Note: the PDK is modified. The flow below ran on IHP SG13G2 with a modified .lib file, in which the cells' delays, pin capacitances and power were randomly rescaled. The results are therefore not those of the original IHP SG13G2. The other PDK files (.lef, .gds, wire RC) are unchanged.

## src/rtl/vect_stream_loader.sv

```systemverilog
// Serial element stream to packed N_MAX*WIDTH vector loader (VECT_ZERO_PAD_EN: clear bank on LOAD entry).
// Latency: len_eff+1 cycles from start to out_valid when in_valid is held high; zero bubble between vectors.
// Backpressure: in_ready only in LOAD with en; vector held stable in HOLD until out_ready; en=0 freezes all.
module vect_stream_loader #(
    parameter int N_MAX = 4,
    parameter int WIDTH = 43,
    parameter int LEN_W = 8
) (
    input  logic                   clk,
    input  logic                   rst,
    input  logic                   en,
    input  logic                   start,
    input  logic [LEN_W-1:0]       len,
    output logic                   busy,
    input  logic                   in_valid,
    output logic                   in_ready,
    input  logic [WIDTH-1:0]       in_data,
    output logic                   out_valid,
    input  logic                   out_ready,
    output logic [N_MAX*WIDTH-1:0] vect_out,
    output logic [LEN_W-1:0]       out_len
);

    typedef enum logic [1:0] {
        IDLE = 2'd0,
        LOAD = 2'd1,
        HOLD = 2'd2
    } state_t;

    state_t                       state_q;
    state_t                       state_d;
    logic [LEN_W-1:0]             idx_q;
    logic [LEN_W-1:0]             len_q;
    logic [LEN_W-1:0]             out_len_q;
    logic                         out_valid_q;
    logic [N_MAX-1:0][WIDTH-1:0]  bank_q;

    logic [LEN_W-1:0]             len_eff;
    logic                         accept;
    logic                         last_accept;
    logic                         release_vec;
    logic                         enter_load;

    // Zero or oversize lengths fall back to a full vector.
    assign len_eff = ((len == '0) || (len > LEN_W'(N_MAX))) ? LEN_W'(N_MAX) : len;

    assign in_ready    = (state_q == LOAD) && en;
    assign accept      = in_valid && in_ready;
    assign last_accept = accept && (idx_q == (len_q - LEN_W'(1)));
    assign release_vec = (state_q == HOLD) && out_ready && en;
    assign enter_load  = en && start && ((state_q == IDLE) || release_vec);

    assign busy      = (state_q != IDLE);
    assign out_valid = out_valid_q;
    assign out_len   = out_len_q;
    assign vect_out  = bank_q;

    always_ff @(posedge clk) begin
        if (rst) begin
            state_q <= IDLE;
        end else begin
            state_q <= state_d;
        end
    end

    always_comb begin
        state_d = state_q;
        if (en) begin
            case (state_q)
                IDLE: if (start) state_d = LOAD;
                LOAD: if (last_accept) state_d = HOLD;
                HOLD: if (out_ready) state_d = start ? LOAD : IDLE;
                default: state_d = IDLE;
            endcase
        end
    end

    always_ff @(posedge clk) begin
        if (rst) begin
            idx_q       <= '0;
            len_q       <= '0;
            out_len_q   <= '0;
            out_valid_q <= 1'b0;
            bank_q      <= '0;
        end else if (en) begin
            if (enter_load) begin
                len_q <= len_eff;
                idx_q <= '0;
`ifdef VECT_ZERO_PAD_EN
                bank_q <= '0;
`endif
            end else if (accept) begin
                idx_q <= idx_q + LEN_W'(1);
                for (int i = 0; i < N_MAX; i++) begin
                    if (idx_q == LEN_W'(i)) begin
                        bank_q[i] <= in_data;
                    end
                end
            end

            if (last_accept) begin
                out_len_q   <= len_q;
                out_valid_q <= 1'b1;
            end else if (release_vec) begin
                out_valid_q <= 1'b0;
            end
        end
    end

endmodule

```

## config.mk

```make
export PLATFORM = ihp-sg13g2
export DESIGN_NAME = vect_stream_loader
export DESIGN_NICKNAME = d
export VERILOG_FILES = /design/src/rtl/vect_stream_loader.sv
export SDC_FILE = /design/constraint.sdc
export NUM_CORES = 1
export LEC_CHECK = 0
export BUFFER_PORTS_ARGS = -buffer_cell sg13g2_buf_2
export CAP_MARGIN = 20
export CORE_MARGIN = 17
export CORE_UTILIZATION = 50
export CTS_CLUSTER_DIAMETER = 100
export DETAILED_ROUTE_END_ITERATION = 10
export GPL_TIMING_DRIVEN = 0
export LIB_FILES = /design/modified/sg13g2_stdcell_typ_1p20V_25C.lib
export PLACE_DENSITY = 0.88
export SYNTH_ARGS = -nofsm -noshare
export SYNTH_HDL_FRONTEND = slang
export SYNTH_SLANG_ARGS = --single-unit
```

## constraint.sdc

```tcl
create_clock -name clk -period 2.51 [get_ports clk]
set_clock_uncertainty 0.1 [all_clocks]
set_input_delay 0.251 -clock clk [delete_from_list [all_inputs] [get_ports clk]]
set_output_delay 0.251 -clock clk [all_outputs]
set_load 0.005 [all_outputs]
```

## ihp-sg13g2_excerpts/config.mk

```make
# Excerpt of ihp-sg13g2/config.mk
# A value set with ?= is a default, which the design's own settings replace.
export DONT_USE_CELLS += \
sg13g2_lgcp_1 \
sg13g2_sighold \
sg13g2_slgcp_1 \
sg13g2_dfrbp_2
export IO_PLACER_V ?= Metal2
export IO_PLACER_H ?= Metal3
export CORE_MARGIN ?= 17.5
export PLACE_DENSITY ?= 0.65
export MIN_ROUTING_LAYER    ?= Metal2
export MAX_ROUTING_LAYER    ?= Metal5
```

## ihp-sg13g2_excerpts/tech.lef

```lef
# Excerpt of ihp-sg13g2/lef/sg13g2_tech.lef
LAYER Metal2
  TYPE ROUTING ;
  DIRECTION VERTICAL ;
  PITCH 0.48 ;
  WIDTH 0.20 ;
END Metal2
LAYER Metal3
  TYPE ROUTING ;
  DIRECTION HORIZONTAL ;
  PITCH 0.42 ;
  WIDTH 0.20 ;
END Metal3
LAYER Metal4
  TYPE ROUTING ;
  DIRECTION VERTICAL ;
  PITCH 0.48 ;
  WIDTH 0.20 ;
END Metal4
LAYER Metal5
  TYPE ROUTING ;
  DIRECTION HORIZONTAL ;
  PITCH 0.42 ;
  WIDTH 0.20 ;
END Metal5
# Excerpt of ihp-sg13g2/lef/sg13g2_stdcell.lef
SITE CoreSite
  CLASS CORE ;
  SIZE 0.48 BY 3.78 ;
END CoreSite
```

## ihp-sg13g2_excerpts/setRC.tcl

```tcl
# Excerpt of ihp-sg13g2/setRC.tcl
# kohm/um and pF/um, for estimates until the routed wires are extracted.
set_layer_rc -layer Metal2 -resistance 2.53519E-03 -capacitance 1.69121E-04
set_layer_rc -layer Metal3 -resistance 1.54329E-03 -capacitance 1.82832E-04
set_layer_rc -layer Metal4 -resistance 6.31424E-04 -capacitance 1.66454E-04
set_layer_rc -layer Metal5 -resistance 6.84051E-04 -capacitance 8.57431E-05
set_wire_rc -signal -resistance 2.07259E-03 -capacitance 1.73072E-04
set_wire_rc -clock -resistance 2.48603E-03 -capacitance 1.44812E-04
```

## ihp-sg13g2_excerpts/modified/cells.lib

```liberty
/* Modified .lib (not the original IHP SG13G2 values) */
/* Excerpt of the modified library that the flow read. Cells: for some kinds of gate, the type with
   the most total area after synthesis (run 1). Some cells of the worst setup path after synthesis
   (run 1) are included. Some of that path's arcs have their delay table, with only the index points
   near the path's slews and loads. The other tables are samples, cut to their first index points.
   Other cells, attributes and tables are omitted. */
/* /design/modified/sg13g2_stdcell_typ_1p20V_25C.lib (modified) */
library (sg13g2_stdcell_typ_1p20V_25C) {
  delay_model : table_lookup;
  capacitive_load_unit (1,pf);
  leakage_power_unit : "1pW";
  time_unit : "1ns";
  voltage_unit : "1V";
  nom_voltage : 1.2;
  power_lut_template (POWER_7x7ds1) {
    variable_1 : input_transition_time;
    variable_2 : total_output_net_capacitance;
  }
  lu_table_template (TIMING_DELAY_7x7ds1) {
    variable_1 : input_net_transition;
    variable_2 : total_output_net_capacitance;
  }
  power_lut_template (passive_POWER_7x1ds1) {
    variable_1 : input_transition_time;
  }
  cell (sg13g2_a21oi_2) {
    area : 14.5152;
    cell_leakage_power : 192.315;
    pin (Y) {
      direction : "output";
      function : "!((A1*A2)+B1)";
      timing () {
        related_pin : "A2";
        timing_sense : negative_unate;
        timing_type : combinational;
        cell_fall (TIMING_DELAY_7x7ds1) {
          index_1 ("0.0186, 0.0966");
          index_2 ("0.001, 0.0468, 0.078");
          values ( \
            "0.0415396, 0.140683, 0.206106", \
            "0.0700745, 0.178818, 0.24476" \
          );
        }
      }
      internal_power () {
        related_pin : "B1";
        rise_power (POWER_7x7ds1) {
          index_1 ("0.0186, 0.0966");
          index_2 ("0.001, 0.0468");
          values ( \
            "0.00487601, 0.00599776", \
            "0.00486093, 0.00551256" \
          );
        }
      }
    }
    pin (A1) {
      direction : "input";
      capacitance : 0.00447604;
      rise_capacitance : 0.00443374;
      fall_capacitance : 0.00451833;
    }
    pin (A2) {
      direction : "input";
      capacitance : 0.00468182;
      rise_capacitance : 0.00475195;
      fall_capacitance : 0.00461168;
    }
    pin (B1) {
      direction : "input";
      capacitance : 0.00434288;
      rise_capacitance : 0.00445187;
      fall_capacitance : 0.00423389;
    }
  }
  cell (sg13g2_and4_1) {
    area : 14.5152;
    cell_leakage_power : 120.008;
    pin (X) {
      direction : "output";
      function : "(A*B*C*D)";
      timing () {
        related_pin : "A";
        timing_sense : positive_unate;
        timing_type : combinational;
        cell_rise (TIMING_DELAY_7x7ds1) {
          index_1 ("0.0186, 0.0966, 0.174");
          index_2 ("0.001, 0.0234");
          values ( \
            "0.103543, 0.178951", \
            "0.130913, 0.206946", \
            "0.153267, 0.230134" \
          );
        }
      }
    }
    pin (A) {
      direction : "input";
      capacitance : 0.00184842;
      rise_capacitance : 0.00183799;
      fall_capacitance : 0.00185885;
    }
    pin (B) {
      direction : "input";
      capacitance : 0.00194672;
      rise_capacitance : 0.0019736;
      fall_capacitance : 0.00191982;
    }
    pin (C) {
      direction : "input";
      capacitance : 0.00194313;
      rise_capacitance : 0.00197728;
      fall_capacitance : 0.00190898;
    }
    pin (D) {
      direction : "input";
      capacitance : 0.00194934;
      rise_capacitance : 0.00199085;
      fall_capacitance : 0.00190782;
    }
  }
  cell (sg13g2_buf_8) {
    area : 23.5872;
    cell_leakage_power : 664.982;
    pin (X) {
      direction : "output";
      function : "A";
      timing () {
        related_pin : "A";
        timing_sense : positive_unate;
        timing_type : combinational;
        cell_fall (TIMING_DELAY_7x7ds1) {
          index_1 ("0.0186, 0.0966, 0.174");
          index_2 ("0.001, 0.1872");
          values ( \
            "0.0775402, 0.158158", \
            "0.123244, 0.20535", \
            "0.153673, 0.23844" \
          );
        }
      }
    }
    pin (A) {
      direction : "input";
      capacitance : 0.00848012;
      rise_capacitance : 0.00862176;
      fall_capacitance : 0.00833849;
    }
  }
  cell (sg13g2_dfrbpq_1) {
    area : 48.9888;
    cell_leakage_power : 301.204;
    pin (Q) {
      direction : "output";
      function : "IQ";
      timing () {
        related_pin : "CLK";
        timing_sense : non_unate;
        timing_type : rising_edge;
        cell_fall (TIMING_DELAY_7x7ds1) {
          index_1 ("0.0186, 0.0966");
          index_2 ("0.001, 0.0234");
          values ( \
            "0.158914, 0.215392", \
            "0.197651, 0.254259" \
          );
        }
      }
    }
    pin (CLK) {
      direction : "input";
      capacitance : 0.00285277;
      rise_capacitance : 0.00305843;
      fall_capacitance : 0.00261283;
      internal_power () {
        rise_power (passive_POWER_7x1ds1) {
          index_1 ("0.0186, 0.0966, 0.174");
          values ( \
            "0.00950025, 0.00916803, 0.00919073" \
          );
        }
      }
    }
    pin (D) {
      direction : "input";
      capacitance : 0.00146221;
      rise_capacitance : 0.00145182;
      fall_capacitance : 0.00147261;
    }
    pin (RESET_B) {
      direction : "input";
      capacitance : 0.00523926;
      rise_capacitance : 0.00524949;
      fall_capacitance : 0.00523073;
    }
    ff (IQ,IQN) {
      clear : "RESET_B'";
      clocked_on : "CLK";
      next_state : "D";
    }
  }
  cell (sg13g2_inv_1) {
    area : 5.4432;
    cell_leakage_power : 57.3329;
    pin (Y) {
      direction : "output";
      function : "!(A)";
      timing () {
        related_pin : "A";
        timing_sense : negative_unate;
        timing_type : combinational;
        cell_rise (TIMING_DELAY_7x7ds1) {
          index_1 ("0.0186, 0.0966");
          index_2 ("0.001, 0.0234, 0.039");
          values ( \
            "0.0250889, 0.103574, 0.156327", \
            "0.0485967, 0.155402, 0.210257" \
          );
        }
      }
    }
    pin (A) {
      direction : "input";
      capacitance : 0.00283878;
      rise_capacitance : 0.00289001;
      fall_capacitance : 0.00278755;
    }
  }
  cell (sg13g2_mux2_1) {
    area : 18.144;
    cell_leakage_power : 137.95;
    pin (X) {
      direction : "output";
      function : "(!S*A0)+(S*A1)";
      timing () {
        related_pin : "A0";
        timing_sense : positive_unate;
        timing_type : combinational;
        cell_rise (TIMING_DELAY_7x7ds1) {
          index_1 ("0.0186, 0.0966, 0.174");
          index_2 ("0.001, 0.0234");
          values ( \
            "0.0847611, 0.160528", \
            "0.122863, 0.198986", \
            "0.14879, 0.225872" \
          );
        }
      }
    }
    pin (A0) {
      direction : "input";
      capacitance : 0.00225225;
      rise_capacitance : 0.00228664;
      fall_capacitance : 0.00221784;
    }
    pin (A1) {
      direction : "input";
      capacitance : 0.00233653;
      rise_capacitance : 0.00237079;
      fall_capacitance : 0.00230228;
    }
    pin (S) {
      direction : "input";
      capacitance : 0.00409075;
      rise_capacitance : 0.00412824;
      fall_capacitance : 0.00405326;
    }
  }
  cell (sg13g2_nand2_1) {
    area : 7.2576;
    cell_leakage_power : 60.1217;
    pin (Y) {
      direction : "output";
      function : "!(A*B)";
      internal_power () {
        related_pin : "B";
        rise_power (POWER_7x7ds1) {
          index_1 ("0.0186, 0.0966");
          index_2 ("0.001, 0.0234");
          values ( \
            "0.00147698, 0.00158869", \
            "0.00136147, 0.00148561" \
          );
        }
      }
    }
    pin (A) {
      direction : "input";
      capacitance : 0.0031168;
      rise_capacitance : 0.00316185;
      fall_capacitance : 0.00307176;
    }
    pin (B) {
      direction : "input";
      capacitance : 0.00321637;
      rise_capacitance : 0.00334371;
      fall_capacitance : 0.00308902;
    }
  }
  cell (sg13g2_nand4_1) {
    area : 10.8864;
    pin (Y) {
      direction : "output";
      function : "!(A*B*C*D)";
      timing () {
        related_pin : "D";
        timing_sense : negative_unate;
        timing_type : combinational;
        cell_fall (TIMING_DELAY_7x7ds1) {
          index_1 ("0.0966, 0.174, 0.3294, 0.6408");
          index_2 ("0.001, 0.0234");
          values ( \
            "0.113146, 0.301584", \
            "0.13156, 0.325973", \
            "0.15859, 0.368176", \
            "0.195139, 0.439272" \
          );
        }
      }
    }
    pin (A) {
      direction : "input";
      capacitance : 0.00310071;
      rise_capacitance : 0.00313467;
      fall_capacitance : 0.00306675;
    }
    pin (B) {
      direction : "input";
      capacitance : 0.00325117;
      rise_capacitance : 0.00335554;
      fall_capacitance : 0.00314679;
    }
    pin (C) {
      direction : "input";
      capacitance : 0.0032714;
      rise_capacitance : 0.00338949;
      fall_capacitance : 0.0031533;
    }
    pin (D) {
      direction : "input";
      capacitance : 0.00323929;
      rise_capacitance : 0.00337097;
      fall_capacitance : 0.00310761;
    }
  }
  cell (sg13g2_nor2_1) {
    area : 7.2576;
    cell_leakage_power : 70.485;
    pin (Y) {
      direction : "output";
      function : "!(A+B)";
    }
    pin (A) {
      direction : "input";
      capacitance : 0.00261498;
      rise_capacitance : 0.00259047;
      fall_capacitance : 0.00263949;
    }
    pin (B) {
      direction : "input";
      capacitance : 0.00251039;
      rise_capacitance : 0.00257378;
      fall_capacitance : 0.00244699;
    }
  }
  cell (sg13g2_nor3_2) {
    area : 16.3296;
    pin (Y) {
      direction : "output";
      function : "!(A+B+C)";
      timing () {
        related_pin : "C";
        timing_sense : negative_unate;
        timing_type : combinational;
        cell_rise (TIMING_DELAY_7x7ds1) {
          index_1 ("0.0186, 0.0966");
          index_2 ("0.001, 0.0468, 0.078");
          values ( \
            "0.0532426, 0.291555, 0.449373", \
            "0.0799565, 0.325265, 0.483907" \
          );
        }
      }
    }
    pin (A) {
      direction : "input";
      capacitance : 0.00495333;
      rise_capacitance : 0.00489676;
      fall_capacitance : 0.0050099;
    }
    pin (B) {
      direction : "input";
      capacitance : 0.00494655;
      rise_capacitance : 0.00494513;
      fall_capacitance : 0.00494796;
    }
    pin (C) {
      direction : "input";
      capacitance : 0.00479179;
      rise_capacitance : 0.00493911;
      fall_capacitance : 0.00464446;
    }
  }
  cell (sg13g2_o21ai_1) {
    area : 9.072;
    cell_leakage_power : 63.32;
    pin (Y) {
      direction : "output";
      function : "!((A1+A2)*B1)";
      timing () {
        related_pin : "A1";
        timing_sense : negative_unate;
        timing_type : combinational;
        cell_rise (TIMING_DELAY_7x7ds1) {
          index_1 ("0.0186, 0.0966");
          index_2 ("0.001, 0.0234, 0.039");
          values ( \
            "0.043447, 0.145358, 0.21514", \
            "0.0619764, 0.166421, 0.236387" \
          );
        }
      }
    }
    pin (A1) {
      direction : "input";
      capacitance : 0.00276467;
      rise_capacitance : 0.00284063;
      fall_capacitance : 0.00268871;
    }
    pin (A2) {
      direction : "input";
      capacitance : 0.00273929;
      rise_capacitance : 0.00289258;
      fall_capacitance : 0.002586;
    }
    pin (B1) {
      direction : "input";
      capacitance : 0.0026319;
      rise_capacitance : 0.00270569;
      fall_capacitance : 0.0025581;
    }
  }
  cell (sg13g2_or4_1) {
    area : 14.5152;
    cell_leakage_power : 63.2956;
    pin (X) {
      direction : "output";
      function : "(A+B+C+D)";
      timing () {
        related_pin : "C";
        timing_sense : positive_unate;
        timing_type : combinational;
        cell_fall (TIMING_DELAY_7x7ds1) {
          index_1 ("0.0186, 0.0966, 0.174");
          index_2 ("0.001, 0.0234, 0.039");
          values ( \
            "0.201148, 0.305981, 0.356553", \
            "0.232157, 0.337763, 0.388129", \
            "0.25801, 0.364649, 0.415077" \
          );
        }
      }
    }
    pin (A) {
      direction : "input";
      capacitance : 0.00243258;
      rise_capacitance : 0.00244496;
      fall_capacitance : 0.0024202;
    }
    pin (B) {
      direction : "input";
      capacitance : 0.00234732;
      rise_capacitance : 0.00238032;
      fall_capacitance : 0.00231434;
    }
    pin (C) {
      direction : "input";
      capacitance : 0.00231653;
      rise_capacitance : 0.00236445;
      fall_capacitance : 0.00226861;
    }
    pin (D) {
      direction : "input";
      capacitance : 0.00223935;
      rise_capacitance : 0.00233738;
      fall_capacitance : 0.00214133;
    }
  }
  cell (sg13g2_tiehi) {
    area : 7.2576;
    cell_leakage_power : 37.743;
    pin (L_HI) {
      direction : "output";
      function : "1";
    }
  }
  cell (sg13g2_xnor2_1) {
    area : 14.5152;
    cell_leakage_power : 120.756;
    pin (Y) {
      direction : "output";
      function : "!(A^B)";
      timing () {
        related_pin : "A";
        timing_sense : non_unate;
        timing_type : combinational;
        cell_rise (TIMING_DELAY_7x7ds1) {
          index_1 ("0.0186, 0.0966, 0.174");
          index_2 ("0.001, 0.0234");
          values ( \
            "0.0565719, 0.193872", \
            "0.0852153, 0.227326", \
            "0.103009, 0.256222" \
          );
        }
      }
    }
    pin (A) {
      direction : "input";
      capacitance : 0.00494718;
      rise_capacitance : 0.00497638;
      fall_capacitance : 0.00491797;
    }
    pin (B) {
      direction : "input";
      capacitance : 0.00447771;
      rise_capacitance : 0.00449646;
      fall_capacitance : 0.00445897;
    }
  }
}
```

The following results are with the modified .lib, not the original.
======== Word-level counts from Yosys, hierarchy flattened ========
Cells that the tools add are included.
Widths: inputs -> output; s select.
operators by class
  add/subtract/negate cells ............... 2
  order comparisons ....................... 1
  eq/ne operators ......................... 9
  muxes and demuxes ....................... 10
  bitwise operators ....................... 1
  reduce and logical (&&, ||, !) cells .... 24
operators with widths
  operator             count
  $mux 8               3
  $reduce_and 4->1     5
  $eq 8x2->1 const B   2
  $logic_not 8->1      2
  $add 8x1->8 const B  1
  $eq 8x1->1 const B   1
  $eq 8x8->1           1
  $gt 8x3->1 const B   1
  $reduce_and 2->1     4
  $sub 8x1->8 const B  1
  $logic_and 1x1->1    7
  $mux 2               3
  $ne 2x2->1 const B   3
  $pmux 2 s3           1
  $reduce_bool 2->1    3
  $mux 1               3
  $eq 2x1->1 const B   1
  $eq 2x2->1 const B   1
  $logic_not 2->1      1
  $logic_or 1x1->1     2
  $not 1->1            1
word-level totals
  register bits ........................... 199
  bits of input ports ..................... 57
  output and inout port bits .............. 183
  word-level logic and storage cells ...... 56

======== Depth between registers and ports, before layout ========
Gate-level depths: netlist (run 1).
  word-level depth ........................ 7
  mapped depth ............................ 8
  mapped depth without buffers ............ 5

======== Worst setup path after synthesis (run 1) ========
OpenSTA, ideal clock, no wires.
  kind .................................... reg-to-reg
  start ................................... reg idx_q[3]
  end ..................................... reg bank_q (netlist bit vect_out[100])
  setup time .............................. 0.136 ns
  arrival ................................. 1.234 ns
  data required time ...................... 2.274 ns
  slack ................................... 1.040 ns
  stages on the path, launching flop included .. 9
  path buffers ............................ 3
  period minus slack after synthesis ...... 1.470 ns
  cells stage by stage .................... dfrbpq_1 -> buf_8 -> or4_1 -> nor3_2 -> nand4_1 -> buf_4 -> buf_16 -> nand2_2 -> a21oi_2
on the way
  cells in the longest elaborated chain, start to end .. 2
RTL lines
  item                           line  text
  start, declared                32    logic [LEN_W-1:0] idx_q;
  start signal, assigned         93    idx_q <= idx_q + LEN_W'(1);
  $eq 8x2->1                     95    if (idx_q == LEN_W'(i)) begin
  $reduce_and 4->1 (no line)     n/a
  end signal, assigned by index  96    bank_q[i] <= in_data;
  end, declared                  36    logic [N_MAX-1:0][WIDTH-1:0] bank_q;
No other way between the ends.
A chain may end at the register's enable or synchronous reset.

======== Worst setup path in the final report (run 1) ========
  start ................................... reg state_q[0]
  end ..................................... reg bank_q (netlist bit vect_out[120])
on the way
  cells in the longest elaborated chain, start to end .. 7
  elaborated cells on any way between the ends .. 11
  those cells by class .................... 2 x eq/ne; 1 x bitwise; 8 x reduce/logical
RTL lines
  item                             line  text
  start, declared                  30    state_t state_q;
  start signal, assigned           62    state_q <= state_d;
  $eq 2x2->1                       50    assign release_vec = (state_q == HOLD) && out_ready && en;
  $logic_and 1x1->1 (2 in series)  50
  $logic_or 1x1->1                 51    assign enter_load = en && start && ((state_q == IDLE) || release_vec);
  $logic_and 1x1->1                51
  $not 1->1 (no line)              n/a
  $reduce_and 4->1 (no line) *     n/a
Every way passes the cells marked *; elsewhere a longest branch is shown, timed or not.

======== Use of the excerpt's cells after synthesis (run 1) ========
cells by type
  cell              count  area (sq um)
  dfrbpq_1          189    9258.9
  nand2_1           273    1981.3
  a21oi_2           80     1161.2
  buf_8             21     495.3
  nor2_1            17     123.4
  xnor2_1           5      72.6
  nand4_1           6      65.3
  mux2_1            3      54.4
  and4_1            3      43.5
  or4_1             2      29.0
  inv_1             5      27.2
  o21ai_1           3      27.2
  nor3_2            1      16.3
  tiehi             1      7.3
  other types (20)  265    2897.5
  total             874    16260.5

======== Cell delays on the worst setup path before layout (run 1) ========
OpenSTA, ideal clock, no wires.
start of the path
  kind .................................... reg-to-reg
  launch clock arrival .................... 0.0000 ns
arc by arc
  cell      arc       edges         input transition (ns)  output load (pF)  arc delay (ns)  arrival at the output (ns)
  dfrbpq_1  CLK to Q  rise to fall  0.0000                 0.0083            0.1682          0.1682
  buf_8     A to X    fall to fall  0.0366                 0.0226            0.0975          0.2657
  or4_1     C to X    fall to fall  0.0303                 0.0072            0.2351          0.5008
  nor3_2    C to Y    fall to rise  0.0674                 0.0212            0.1771          0.6779
  nand4_1   D to Y    rise to fall  0.1966                 0.0035            0.1575          0.8354
  buf_4     A to X    fall to fall  0.0912                 0.0756            0.1842          1.0196
  buf_16    A to X    fall to fall  0.0881                 0.0591            0.1312          1.1508
  nand2_2   B to Y    fall to rise  0.0358                 0.0048            0.0371          1.1879
  a21oi_2   A2 to Y   rise to fall  0.0274                 0.0015            0.0458          1.2337
at the end point
  arrival ................................. 1.2337 ns
  data required time ...................... 2.2737 ns
  slack ................................... 1.0401 ns

The following results are with the modified .lib, not the original.
==> impl_results.rst, run 1 <==
.. list-table::
   :header-rows: 1

   * - Metric
     - Value
   * - Outcome
     - finished, violations left
   * - Failing checks
     - fanout limit
   * - Final Wtd Congestion
     - about 0.56
   * - Most numerous cell on the critical path
     - sg13g2_buf_1
   * - Worst Setup End Kind
     - flop
   * - GR Metal3 Demand/Resource
     - around 17%
   * - Final-report setup violation count
     - 0
   * - TritonCTS clock tree
     - done
   * - Antenna diode count
     - 0
   * - Wire per inst
     - between 20 and 30 um
   * - Total negative setup slack
     - 0 ps
   * - Syn Area/Cell
     - 18.6 um^2
   * - Clock slew at reported path FFs
     - around 40 ps
   * - Critical path fanouts, max
     - 8
   * - Sequential share of the synthesized area
     - between 50% and 60%
   * - Number of antenna violations at the first check in global routing
     - 0
   * - Initial core utilization
     - slightly above 50%
   * - Maximum clock frequency
     - between 400 and 500 MHz
   * - Antenna Nets Post-Route
     - 0
   * - Hold-fix buffer count after cts
     - 51
   * - HPWL reported at the end of detailed placement
     - 31.0 mm
   * - Final #Nets
     - ~1500
   * - Count of mapped cells out of synthesis
     - 874
   * - # resized after CTS
     - 0
   * - Total power
     - around 5900 uW
   * - CTS H-Tree Depth
     - 5
   * - Headroom to the max-slew limit
     - a little over four fifths
   * - Count of port buffers added during placement
     - 233
   * - Number of distinct library cells after synthesis
     - 34
   * - Total clock buffers created by CTS
     - 49
   * - Flip-flop and latch count after synthesis
     - approximately 190
   * - Wire length of the first global-routing pass
     - between 60 and 70 mm
   * - Slowest CP cell
     - sg13g2_buf_1
   * - Global-route congestion overflow total
     - 0
   * - Ratio of final minimum period to clock period
     - between 80% and 90%
   * - Initial detailed-routing violation count
     - roughly 450
   * - Vias in the first global route
     - approximately 8000
   * - Proportion of layout cells with a drive suffix above 1
     - between 30% and 40%
   * - Filler Cell Count
     - around 1400
   * - Leakage power
     - 0.557 uW
   * - Post-CTS setup buffer count
     - 0
   * - Number of max-fanout violations in the final report
     - 1
   * - Hold crit path type
     - in -> reg
   * - Number of vias in the routed layout
     - 7905
   * - Cells along the critical path
     - nand2b_1 -> nor2_1 -> buf_1 -> buf_1 -> nand4_1 -> buf_4 -> buf_16 -> buf_1 -> nand2_2 -> a21oi_2
   * - Floorplan die area
     - between 40000 and 50000 um^2
   * - Die outline width
     - ~210 um
   * - Worst setup path category
     - reg -> reg
   * - Bufs on Longest Clock Path
     - 3
   * - Worst Tran Pin Value
     - between 300 and 400 ps
   * - Buffer cell driving the clock tree root
     - sg13g2_buf_8
   * - Pins Over Slew Limit
     - 0
   * - Fin. Hold Viols
     - 0
   * - Number of warnings reported in the yosys synthesis log
     - 1
   * - Total power divided by cell area
     - 262 nW/um^2
   * - Largest voltage drop on the vdd net
     - 7.42 mV
   * - Pin count of the biggest net entering global routing
     - 17
   * - Clock network latency to the later pin of the worst-skew pair
     - 470 ps
   * - Vertical die dimension
     - approximately 210 um
   * - Residual DRC count
     - 0
   * - Slowest stage delay, CP
     - 250 ps
   * - Total GRT Usage
     - around 12%
   * - Critical path arrival
     - roughly 2300 ps
   * - Routed vias/inst
     - ~5.4
   * - Post-synthesis cell area
     - 16300 um^2
   * - Global-route track usage on Metal2
     - 29.6%
   * - RSZ-0062 raised after global routing
     - no
   * - Post-layout min period
     - a little over 2000 ps
   * - Final Routed Wirelength
     - roughly 41 mm
   * - Number of placement rows
     - between 40 and 50
   * - Iteration count of the initial detailed-routing pass
     - 6
   * - Area growth from synthesis to final layout
     - 38.4%
   * - Floorplan core area
     - ~32000 um^2
   * - Number of sinks handled by clock tree synthesis
     - 189
   * - Worst setup SP type
     - flop
   * - Max cap viols
     - 0
   * - Number of well taps
     - 0
   * - Metal4 Use GR
     - less than 1%
   * - Data required time at the worst endpoint
     - ~2800 ps
   * - Routing layer with the top usage in global route
     - Metal2
   * - I/O pin count
     - between 200 and 250
-- routing by layer --
metal   routed length, um  part of all wire, %
Metal5                 27                0.066
Metal4               1770                  4.3
Metal3              17200                   42
Metal2              22100                   54
-- sequential cells by signal (all words and copies together) (netlist names) --
register / count
len_q: 3
state_q: 2
idx_q: 8
out_len: 3
out_valid: 1
vect_out: 172
-- cell families (layout without fill, tap and decap cells) --
family | Yosys count | count (layout) | share of synthesized area [%]
AND/OR/NAND/NOR | 410 | 410 | 20.9
flip-flops | 189 | 189 | 56.9
buffers and inverters | 78 | 467 | 7.91
multiplexers | 3 | 3 | 0.335
XOR/XNOR | 9 | 9 | 0.803
AO/OA/AOI/OAI | 183 | 183 | 13.0
other | 2 | 194 | 0.0893
-- critical path: cells and delay by family, from the launching register on --
| kind | cells | cell delay, ps |
|---|---|---|
| buf+inv | 5 | 960 |
| compound gates | 1 | 80 |
| flops | 1 | 230 |
| simple gates | 4 | 540 |
-- worst paths after layout --
kind	cells past startpoint	endpoint	startpoint	slack, ps
worst min register to register	2	vect_out[51]$_SDFFE_PP0P_	vect_out[51]$_SDFFE_PP0P_	200
worst min-delay path	3	out_len[1]$_SDFFE_PP0P_	rst	50
worst max-delay path	10	vect_out[120]$_SDFFE_PP0P_	state_q[0]$_SDFFE_PP0P_	460
worst max register to register	10	vect_out[120]$_SDFFE_PP0P_	state_q[0]$_SDFFE_PP0P_	460
-- placed cells by master, fill, tap and decap left out, drive strengths merged --
cell / Yosys / layout
nor4: 2 / 2
or4: 2 / 2
and4: 3 / 3
a22oi: 3 / 3
nand3: 5 / 5
dfrbpq: 189 / 189
tiehi: 1 / 189
buf: 73 / 408
nand2b: 4 / 4
a221oi: 1 / 1
a21oi: 175 / 175
and2: 1 / 1
nand4: 6 / 6
nor3: 4 / 4
a21o: 1 / 1
or2: 2 / 2
mux2: 3 / 3
tielo: 1 / 5
o21ai: 3 / 3
nor2: 17 / 17
xnor2: 5 / 5
nand2: 353 / 353
xor2: 4 / 4
inv: 5 / 8
dlygate4sd3: 0 / 51
and3: 2 / 2
nor2b: 9 / 9
-- cell usage after synthesis --
library cell     instances  share of area [%]
sg13g2_tiehi             1              0.045
sg13g2_buf_4            11               0.98
sg13g2_nor3_2            1               0.10
sg13g2_nor2_1           17               0.76
sg13g2_buf_2             1              0.056
sg13g2_nand2_1         273                 12
sg13g2_nand2b_1          4               0.22
sg13g2_dfrbpq_1        189                 57
sg13g2_nor2b_1           9               0.50
sg13g2_nand3_1           5               0.28
sg13g2_a21oi_1          95                5.3
sg13g2_inv_1             5               0.17
sg13g2_nand2_2          80                5.4
sg13g2_buf_16            8                2.2
sg13g2_and2_1            1              0.056
sg13g2_a21o_1            1              0.078
sg13g2_and4_1            3               0.27
sg13g2_nor4_1            1              0.067
sg13g2_nor4_2            1               0.13
sg13g2_or2_1             2               0.11
sg13g2_or4_1             2               0.18
sg13g2_nand4_1           6               0.40
sg13g2_and3_1            2               0.16
sg13g2_o21ai_1           3               0.17
sg13g2_buf_8            21                3.0
sg13g2_xnor2_1           5               0.45
sg13g2_a22oi_1           3               0.20
sg13g2_a21oi_2          80                7.1
sg13g2_a221oi_1          1              0.089
sg13g2_nor3_1            3               0.17
sg13g2_xor2_1            4               0.36
sg13g2_mux2_1            3               0.33
sg13g2_buf_1            32                1.4
sg13g2_tielo             1              0.045
-- area by class of cell --
cell class / count / area (um^2) / area share [%]
tie: 194 / 1410 / 6.26
clock inverter: 3 / 16.3 / 0.0726
timing repair buffer: 337 / 3330 / 14.8
buffer: 73 / 1260 / 5.59
clock buffer: 49 / 1500 / 6.68
inverter: 5 / 27.2 / 0.121
sequential: 189 / 9260 / 41.1
multi-input combinational: 605 / 5700 / 25.3
-- metrics by stage --
stage	cell area (um^2)	std cells	hold WS (ps)	setup WS (ps)	utilization, %
final	22500	1455	46.7	462	70.4
after detailed placement	20200	1352	196	470	63.0
after CTS	22500	1455	24.7	507	70.4
after global routing	22500	1455	60.3	324	70.4
after floorplan	17700	1066	192	1040	-
after global placement	19800	1299	193	865	61.8
-- report_power, final --
group,internal (uW),switching (uW)
Clock,1140,953
Combinational,85.3,179
Sequential,3530,13.0
Total,4760,1140
No activity file was read; power rests on OpenSTA's default activity.
==> inputs of run 2 (changes only) <==
Settings changed: ABC_AREA from default to 1, CORE_UTILIZATION 50 to 48, PLACE_DENSITY 0.88 to 0.89.
Clock period 2.51 ns to 1.75 ns, I/O delays scaled along.
The following results are with the modified .lib, not the original.
==> run 2 against run 1 <==
The flow still finishes with violations (fanout limit). Final cell count fell by 0.82%. Combinational power increased by 56%. Synthesized cell count fell by 5.7%. Utilization is 2.7 points higher. Design area rose by 3.6%.
==> impl_results.rst, run 2 <==
.. list-table::
   :header-rows: 1

   * - Metric
     - Value
   * - Outcome
     - finished, violations left
   * - Failing checks
     - fanout limit
   * - Most numerous cell on the critical path
     - sg13g2_buf_16
   * - Worst Tran Pin Value
     - approximately 370 ps
   * - Hold crit path type
     - in -> reg
   * - Switching power share of the total
     - approximately a fifth
   * - Residual DRC count
     - 0
   * - Leakage power
     - about 0.57 uW
   * - Final-report setup violation count
     - 0
   * - Number of sinks handled by clock tree synthesis
     - around 190
   * - Critical path fanouts, max
     - 8
   * - Largest voltage drop on the vdd net
     - 7.33 mV
   * - Number of max-fanout violations in the final report
     - 1
   * - Sequential share of the synthesized area
     - about three fifths
   * - Global-route congestion overflow total
     - 0
   * - Area share of the largest cell type after synthesis
     - 59.5%
   * - Routed length on Metal2
     - approximately 23 mm
   * - Bufs on Longest Clock Path
     - 3
   * - Antenna diode count
     - 0
   * - Cell class contributing the biggest share of worst-path delay
     - buffers and inverters
   * - Flip-flop and latch count after synthesis
     - 189
   * - Most common library cell in the layout ignoring fill and taps
     - sg13g2_buf_2
   * - Portion of total power attributed to the clock network
     - between 30% and 40%
   * - Proportion of layout cells with a drive suffix above 1
     - 33.3%
   * - Count of port buffers added during placement
     - ~230
   * - Post-layout min period
     - between 1500 and 2000 ps
   * - TritonCTS clock tree
     - done
   * - Wire per inst
     - approximately 30 um
   * - Headroom to the max-slew limit
     - between 80 and 90%
   * - Metal3 wire length
     - roughly 18 mm
   * - Vias in the first global route
     - around 8300
   * - Routed vias/inst
     - ~5.6
   * - Wire length of the first global-routing pass
     - roughly 62 mm
   * - Iteration count of the initial detailed-routing pass
     - 4
   * - Most used cells in the layout excluding fill and tap cells
     - sg13g2_buf_2, sg13g2_o21ai_1, sg13g2_tiehi, sg13g2_dfrbpq_1, sg13g2_inv_1
   * - Total clock buffers created by CTS
     - a little under 50
   * - Biggest area consumer among synthesized cells
     - sg13g2_dfrbpq_1
   * - Net switching power
     - around 1700 uW
   * - Initial detailed-routing violation count
     - 506
   * - Final #Nets
     - around 1500
   * - Count of mapped cells out of synthesis
     - between 800 and 900
   * - Pins Over Slew Limit
     - 0
   * - Top FF cell, synth
     - sg13g2_dfrbpq_1
   * - Number of well taps
     - 0
   * - Number of vias in the routed layout
     - 8058
   * - Leading cell types by total area after synthesis
     - sg13g2_dfrbpq_1, sg13g2_o21ai_1, sg13g2_a21oi_1, sg13g2_a21oi_2, sg13g2_buf_8
   * - Total placed cells including tap cells
     - between 1000 and 1500
   * - Number of placement rows
     - between 40 and 50
   * - Worst path buffer plus inverter count
     - 7
   * - Total power divided by cell area
     - between 300 and 400 nW/um^2
   * - Floorplan core area
     - ~32000 um^2
   * - Combinational share of power
     - approximately 4.8%
   * - Final Wtd Congestion
     - ~0.54
   * - Final std cells w/o fill
     - around 1400
   * - Number of warnings reported in the yosys synthesis log
     - 1
   * - Final-layout worst hold slack
     - between 150 and 200 ps
   * - Worst setup path category
     - reg -> reg
   * - Slowest stage delay, CP
     - about 200 ps
   * - Post-synthesis cell area
     - about 16000 um^2
   * - Die outline width
     - 214 um
   * - Number of flip-flops under the largest register name
     - roughly 170
   * - Initial core utilization
     - between 40% and 50%
   * - Data required time at the worst endpoint
     - 2000 ps
   * - Worst setup SP type
     - flop
   * - Fraction of power consumed by sequential logic
     - roughly 60%
   * - Final Routed Wirelength
     - approximately 43 mm
   * - Critical path arrival
     - between 1500 and 2000 ps
   * - Syn Area/Cell
     - roughly 19 um^2
   * - Number of distinct library cells after synthesis
     - 30
   * - CTS H-Tree Depth
     - 5
   * - Buffer cell driving the clock tree root
     - sg13g2_buf_8
   * - HPWL reported at the end of detailed placement
     - 32.0 mm
   * - Most frequent cell after synthesis
     - sg13g2_o21ai_1
   * - Total GRT Usage
     - around 12%
   * - Cells along the critical path
     - inv_4 -> nand3_1 -> nor2b_2 -> buf_1 -> nand2b_2 -> nor3_2 -> buf_8 -> buf_16 -> buf_16 -> buf_16 -> buf_16 -> a21oi_2
   * - Floorplan die area
     - roughly 46000 um^2
   * - Area growth from synthesis to final layout
     - 49.9%
   * - Maximum clock frequency
     - a little under 600 MHz
   * - Wire length on Metal4
     - around 2.1 mm
   * - RSZ-0062 raised after global routing
     - yes
   * - I/O pin count
     - 240
   * - Pin count of the biggest net entering global routing
     - 17
   * - Fin. Hold Viols
     - 0
   * - Clock slew at reported path FFs
     - around 40 ps
   * - Slowest CP cell
     - sg13g2_dfrbpq_2
   * - Clock network latency to the later pin of the worst-skew pair
     - approximately 470 ps
   * - Number of antenna violations at the first check in global routing
     - 0
   * - Cell-internal power
     - approximately 6900 uW
   * - Max cap viols
     - 0
   * - Ratio of final minimum period to clock period
     - a little over nine tenths
   * - Vertical die dimension
     - ~210 um
   * - Synth top cells by count
     - sg13g2_o21ai_1, sg13g2_dfrbpq_1, sg13g2_a21oi_1, sg13g2_inv_1, sg13g2_a21oi_2
   * - Antenna Nets Post-Route
     - 0
   * - Worst Setup End Kind
     - flop
   * - Filler Cell Count
     - around 1300
[run 2: cell count changes after synthesis, sizes merged, moves of 5 or more]
cell | before | now
a21oi | 175 | 185
buf | 73 | 65
inv | 5 | 112
nand2 | 353 | 24
nand4 | 6 | 1
nor2b | 9 | 3
o21ai | 3 | 199
[run 2: area by class of cell]
type | instances | area (um^2) | area share [%]
Sequential cell | 189 | 9260 | 39.7
Multi-Input combinational cell | 456 | 4620 | 19.8
Timing Repair Buffer | 376 | 4540 | 19.5
Clock buffer | 49 | 1500 | 6.45
Tie cell | 194 | 1410 | 6.04
Buffer | 64 | 1360 | 5.83
Inverter | 112 | 617 | 2.65
Clock inverter | 3 | 16.3 | 0.0700
[run 2: metrics by stage]
| stage | TNS (ps) | cell area (um^2) | setup slack [ps] | total power [uW] | util [%] |
|---|---|---|---|---|---|
| after floorplan | 0 | 16900 | 468 | 5310 | - |
| after global placement | -138 | 19100 | -20.3 | 5440 | 59.8 |
| after detailed placement | -64100 | 19500 | -652 | 5470 | 61.0 |
| after CTS | -37.9 | 22300 | -21.4 | 8490 | 69.8 |
| after global routing | -3940 | 23300 | -84.0 | 8770 | 73.1 |
| final | 0 | 23300 | 31.0 | 8520 | 73.1 |
[run 2: cell families after synthesis]
kind of cell | Yosys count | synth area share [%]
AO/OA/AOI/OAI | 386 | 24.3
flip-flops | 189 | 59.5
buffers and inverters | 177 | 12.1
AND/OR/NAND/NOR | 69 | 3.85
other | 2 | 0.0933
XOR/XNOR | 1 | 0.0933
[run 2: routing by layer]
metal | vias to the layer above | part of all wire, % | track usage, %
Metal3 | 283 | 41 | 18.3
Metal2 | 3785 | 54 | 31.1
Metal5 | - | 0 | 0
Metal1 | 3990 | - | -
Metal4 | 0 | 4.9 | 0.607
[run 2: power groups by stage]
stage / Clock (uW) / Sequential, uW / Combinational [uW]
CTS: 3020 / 5100 / 374
global placement: 0 / 5150 / 292
detailed placement: 0 / 5150 / 316
global route: 3220 / 5100 / 460
finish: 3010 / 5100 / 412
floorplan: 0 / 5150 / 163
[run 2: timing repair]
item                                    CTS  global route
setup buffers                            20            16
hold buffers                             56             1
endpoints found under the hold margin   182             2
endpoints found under the setup margin  168           168
gates resized for setup                  46           117
pin swaps                                 3            23
cloned                                    0             0
[run 2: worst paths after layout]
path / startpoint / to / slack [ps] / cells past startpoint
max: state_q[1]$_SDFFE_PP0P_ / vect_out[106]$_SDFFE_PP0P_ / 30 / 12
max reg2reg: state_q[1]$_SDFFE_PP0P_ / vect_out[106]$_SDFFE_PP0P_ / 30 / 12
min reg2reg: vect_out[19]$_SDFFE_PP0P_ / vect_out[19]$_SDFFE_PP0P_ / 200 / 2
min: rst / len_q[1]$_SDFFE_PP0P_ / 180 / 4
[run 2: worst reg2reg max path: cells and delay by family, from the launching register on]
kind,cells,stage delay [ps]
flip-flops,1,200
AND/OR/NAND/NOR,4,520
buffers and inverters,7,720
AO/OA/AOI/OAI,1,70
==> inputs of run 3 (changes only) <==
Settings changed: ABC_AREA 1 to 0, CORE_UTILIZATION 48 to 49, PLACE_DENSITY 0.89 to 0.9.
The following results are with the modified .lib, not the original.
==> run 3 against run 2 <==
The run still ends with fanout limit unresolved. Hold slack better by 22 ps. Sequential share of layout area up 0.47 points. Power about the same. Highest routed layer is now Metal5.
==> impl_results.rst, run 3 (same netlist as run 1, synthesis figures left out) <==
.. list-table::
   :header-rows: 1

   * - Metric
     - Value
   * - Outcome
     - finished, violations left
   * - Failing checks
     - fanout limit
   * - Largest voltage drop on the vdd net
     - ~5.0 mV
   * - Vertical die dimension
     - 216 um
   * - Proportion of layout cells with a drive suffix above 1
     - between 30 and 40%
   * - Metal3 wire length
     - approximately 17 mm
   * - Number of max-fanout violations in the final report
     - 1
   * - Worst Tran Pin Value
     - about 310 ps
   * - Number of vias in the routed layout
     - a little over 8000
   * - Vias in the first global route
     - about 8300
   * - Number of antenna violations at the first check in global routing
     - 0
   * - TritonCTS clock tree
     - done
   * - Ratio of final minimum period to clock period
     - a little over nine tenths
   * - Total GRT Usage
     - roughly an eighth
   * - Final-layout worst hold slack
     - just over 200 ps
   * - Worst setup path startpoint
     - idx_q[3]$_SDFFE_PP0P_
   * - Critical path fanouts, max
     - 8
   * - Total clock buffers created by CTS
     - between 40 and 50
   * - Net switching power
     - between 1500 and 2000 uW
   * - Area growth from synthesis to final layout
     - 41.7%
   * - Buffer cell driving the clock tree root
     - sg13g2_buf_8
   * - Iteration count of the initial detailed-routing pass
     - 5
   * - Global-route congestion overflow total
     - 0
   * - Number of well taps
     - 0
   * - Initial detailed-routing violation count
     - 546
   * - Worst Setup End Kind
     - flop
   * - Cell-internal power
     - 6840 uW
   * - Clock slew at reported path FFs
     - roughly 40 ps
   * - Count of port buffers added during placement
     - 233
   * - Worst reg2reg startpoint
     - idx_q[3]$_SDFFE_PP0P_
   * - Portion of total power attributed to the clock network
     - between 30% and 40%
   * - Worst setup path category
     - reg -> reg
   * - Combinational share of power
     - between 4 and 5%
   * - Post-layout min period
     - ~1700 ps
   * - Max cap viols
     - 0
   * - Cell class contributing the biggest share of worst-path delay
     - simple AND/OR/NAND/NOR gates
   * - Antenna diode count
     - 0
   * - Wire length on Metal4
     - between 2 and 2.5 mm
   * - Routed vias/inst
     - 5.52
   * - Initial core utilization
     - 50.4%
   * - Hold crit path type
     - reg -> reg
   * - Worst slack after detailed placement
     - -265 ps
   * - Bufs on Longest Clock Path
     - 3
   * - Headroom to the max-slew limit
     - 87.5%
   * - Filler Cell Count
     - about 1400
   * - Post-place instance area
     - just over 20000 um^2
   * - Fraction of power consumed by sequential logic
     - 59.6%
   * - I/O pin count
     - 240
   * - Pin count of the biggest net entering global routing
     - 17
   * - Most used cells in the layout excluding fill and tap cells
     - sg13g2_nand2_1, sg13g2_buf_2, sg13g2_tiehi, sg13g2_dfrbpq_1, sg13g2_a21oi_1
   * - Most numerous cell on the critical path
     - sg13g2_buf_8
   * - Cells along the critical path
     - or4_1 -> nor3_2 -> buf_8 -> nand3_1 -> buf_8 -> buf_4 -> buf_2 -> nand2_1 -> a21oi_1
   * - Final design instance area without fill
     - 23000 um^2
   * - Most common library cell in the layout ignoring fill and taps
     - sg13g2_nand2_1
   * - Wire length of the first global-routing pass
     - ~64 mm
   * - Slowest stage delay, CP
     - ~260 ps
   * - Source of the worst hold timing path
     - vect_out[44]$_SDFFE_PP0P_
   * - Pins Over Slew Limit
     - 0
   * - Slowest CP cell
     - sg13g2_or4_1
   * - Leakage power
     - ~0.56 uW
   * - Antenna Nets Post-Route
     - 0
   * - CTS H-Tree Depth
     - 5
   * - Switching power share of the total
     - approximately a fifth
   * - Floorplan core area
     - ~32000 um^2
   * - Final #Nets
     - between 1500 and 2000
   * - Die outline width
     - 216 um
   * - Worst path buffer plus inverter count
     - 4
   * - Fin. Hold Viols
     - 0
   * - Routed length on Metal2
     - 23.5 mm
   * - HPWL reported at the end of detailed placement
     - slightly above 30 mm
   * - Wire per inst
     - 29.2 um
   * - Number of placement rows
     - 47
   * - Worst setup SP type
     - flop
   * - Maximum clock frequency
     - about 600 MHz
   * - Data required time at the worst endpoint
     - just under 2000 ps
   * - Floorplan die area
     - about 47000 um^2
   * - Total power divided by cell area
     - 370 nW/um^2
   * - Final Wtd Congestion
     - roughly 0.57
   * - Residual DRC count
     - 0
   * - Final Routed Wirelength
     - between 40 and 50 mm
   * - Number of flip-flops under the largest register name
     - 172
   * - Final WS setup
     - about 54 ps
   * - Final-report setup violation count
     - 0
   * - Clock network latency to the later pin of the worst-skew pair
     - around 470 ps
   * - Post-Route Utilization
     - a little under three quarters
   * - Critical path arrival
     - roughly 1900 ps
   * - Number of sinks handled by clock tree synthesis
     - about 190
==> run 3: cell count changes in the layout (fill, tap and decap cells not counted), sizes merged, moves of 3 or more <==
cell	previous run	this run
o21ai	199	3
a22oi	0	3
and4	0	3
nor2b	3	9
a21oi	185	175
nor2	20	17
inv	115	8
nand4	1	6
nand2	24	353
nand3	9	5
xor2	0	4
buf	433	420
xnor2	1	5
mux2	0	3
==> run 3: area by class of cell <==
cell class,count,area [um^2],area share [%]
multi-input cells,605,5730,24.9
flip-flops and latches,189,9260,40.2
inverters,5,27.2,0.118
clock buffers,49,1500,6.53
clock inverters,3,16.3,0.0709
plain buffers,72,1280,5.55
tie cells,194,1410,6.11
repair buffers,354,3820,16.6
==> run 3: timing repair <==
item                       CTS  global route
setup buffers               11             2
setup endpoints to repair  131           149
hold endpoints to repair   181             3
pin swaps                    7             3
hold buffers                53             3
resized for setup           63            14
==> run 3: final timing paths <==
| path | to | slack [ps] | cells past startpoint |
|---|---|---|---|
| worst min register to register | vect_out[44]$_SDFFE_PP0P_ | 210 | 2 |
| worst max register to register | vect_out[48]$_SDFFE_PP0P_ | 50 | 9 |
| worst min-delay path | vect_out[44]$_SDFFE_PP0P_ | 210 | 2 |
| worst max-delay path | vect_out[48]$_SDFFE_PP0P_ | 50 | 9 |
==> run 3: worst reg2reg max path, stage by stage, from the launching register on <==
cell	delay (ps)
sg13g2_dfrbpq_2	220
sg13g2_or4_1	260
sg13g2_nor3_2	120
sg13g2_buf_8	140
sg13g2_nand3_1	110
sg13g2_buf_8	150
sg13g2_buf_4	110
sg13g2_buf_2	150
sg13g2_nand2_1	110
sg13g2_a21oi_1	100
==> run 3: per-layer routing <==
metal / vias up / share of wire, % / track usage, %
Metal5: - / 0.13 / 0
Metal2: 3800 / 55 / 32.2
Metal4: 6 / 5.1 / 0.625
Metal3: 314 / 40 / 17.3
Metal1: 4000 / - / -
==> run 3: power groups by stage <==
stage | Clock [uW] | Combinational [uW] | Sequential [uW]
3_3_place_gp | 0 | 296 | 5140
6_report | 3030 | 409 | 5080
4_1_cts | 3010 | 383 | 5080
3_5_place_dp | 0 | 317 | 5140
5_1_grt | 3220 | 450 | 5080
2_1_floorplan | 0 | 167 | 5130
==> run 3: stage by stage <==
stage | TNS (ps) | power (uW) | std cells
after detailed placement | -18440 | 5450 | 1352
after CTS | 0 | 8480 | 1467
final | 0 | 8520 | 1471
after global routing | -7.87 | 8750 | 1471
after global placement | 0 | 5430 | 1299
after floorplan | 0 | 5300 | 1066
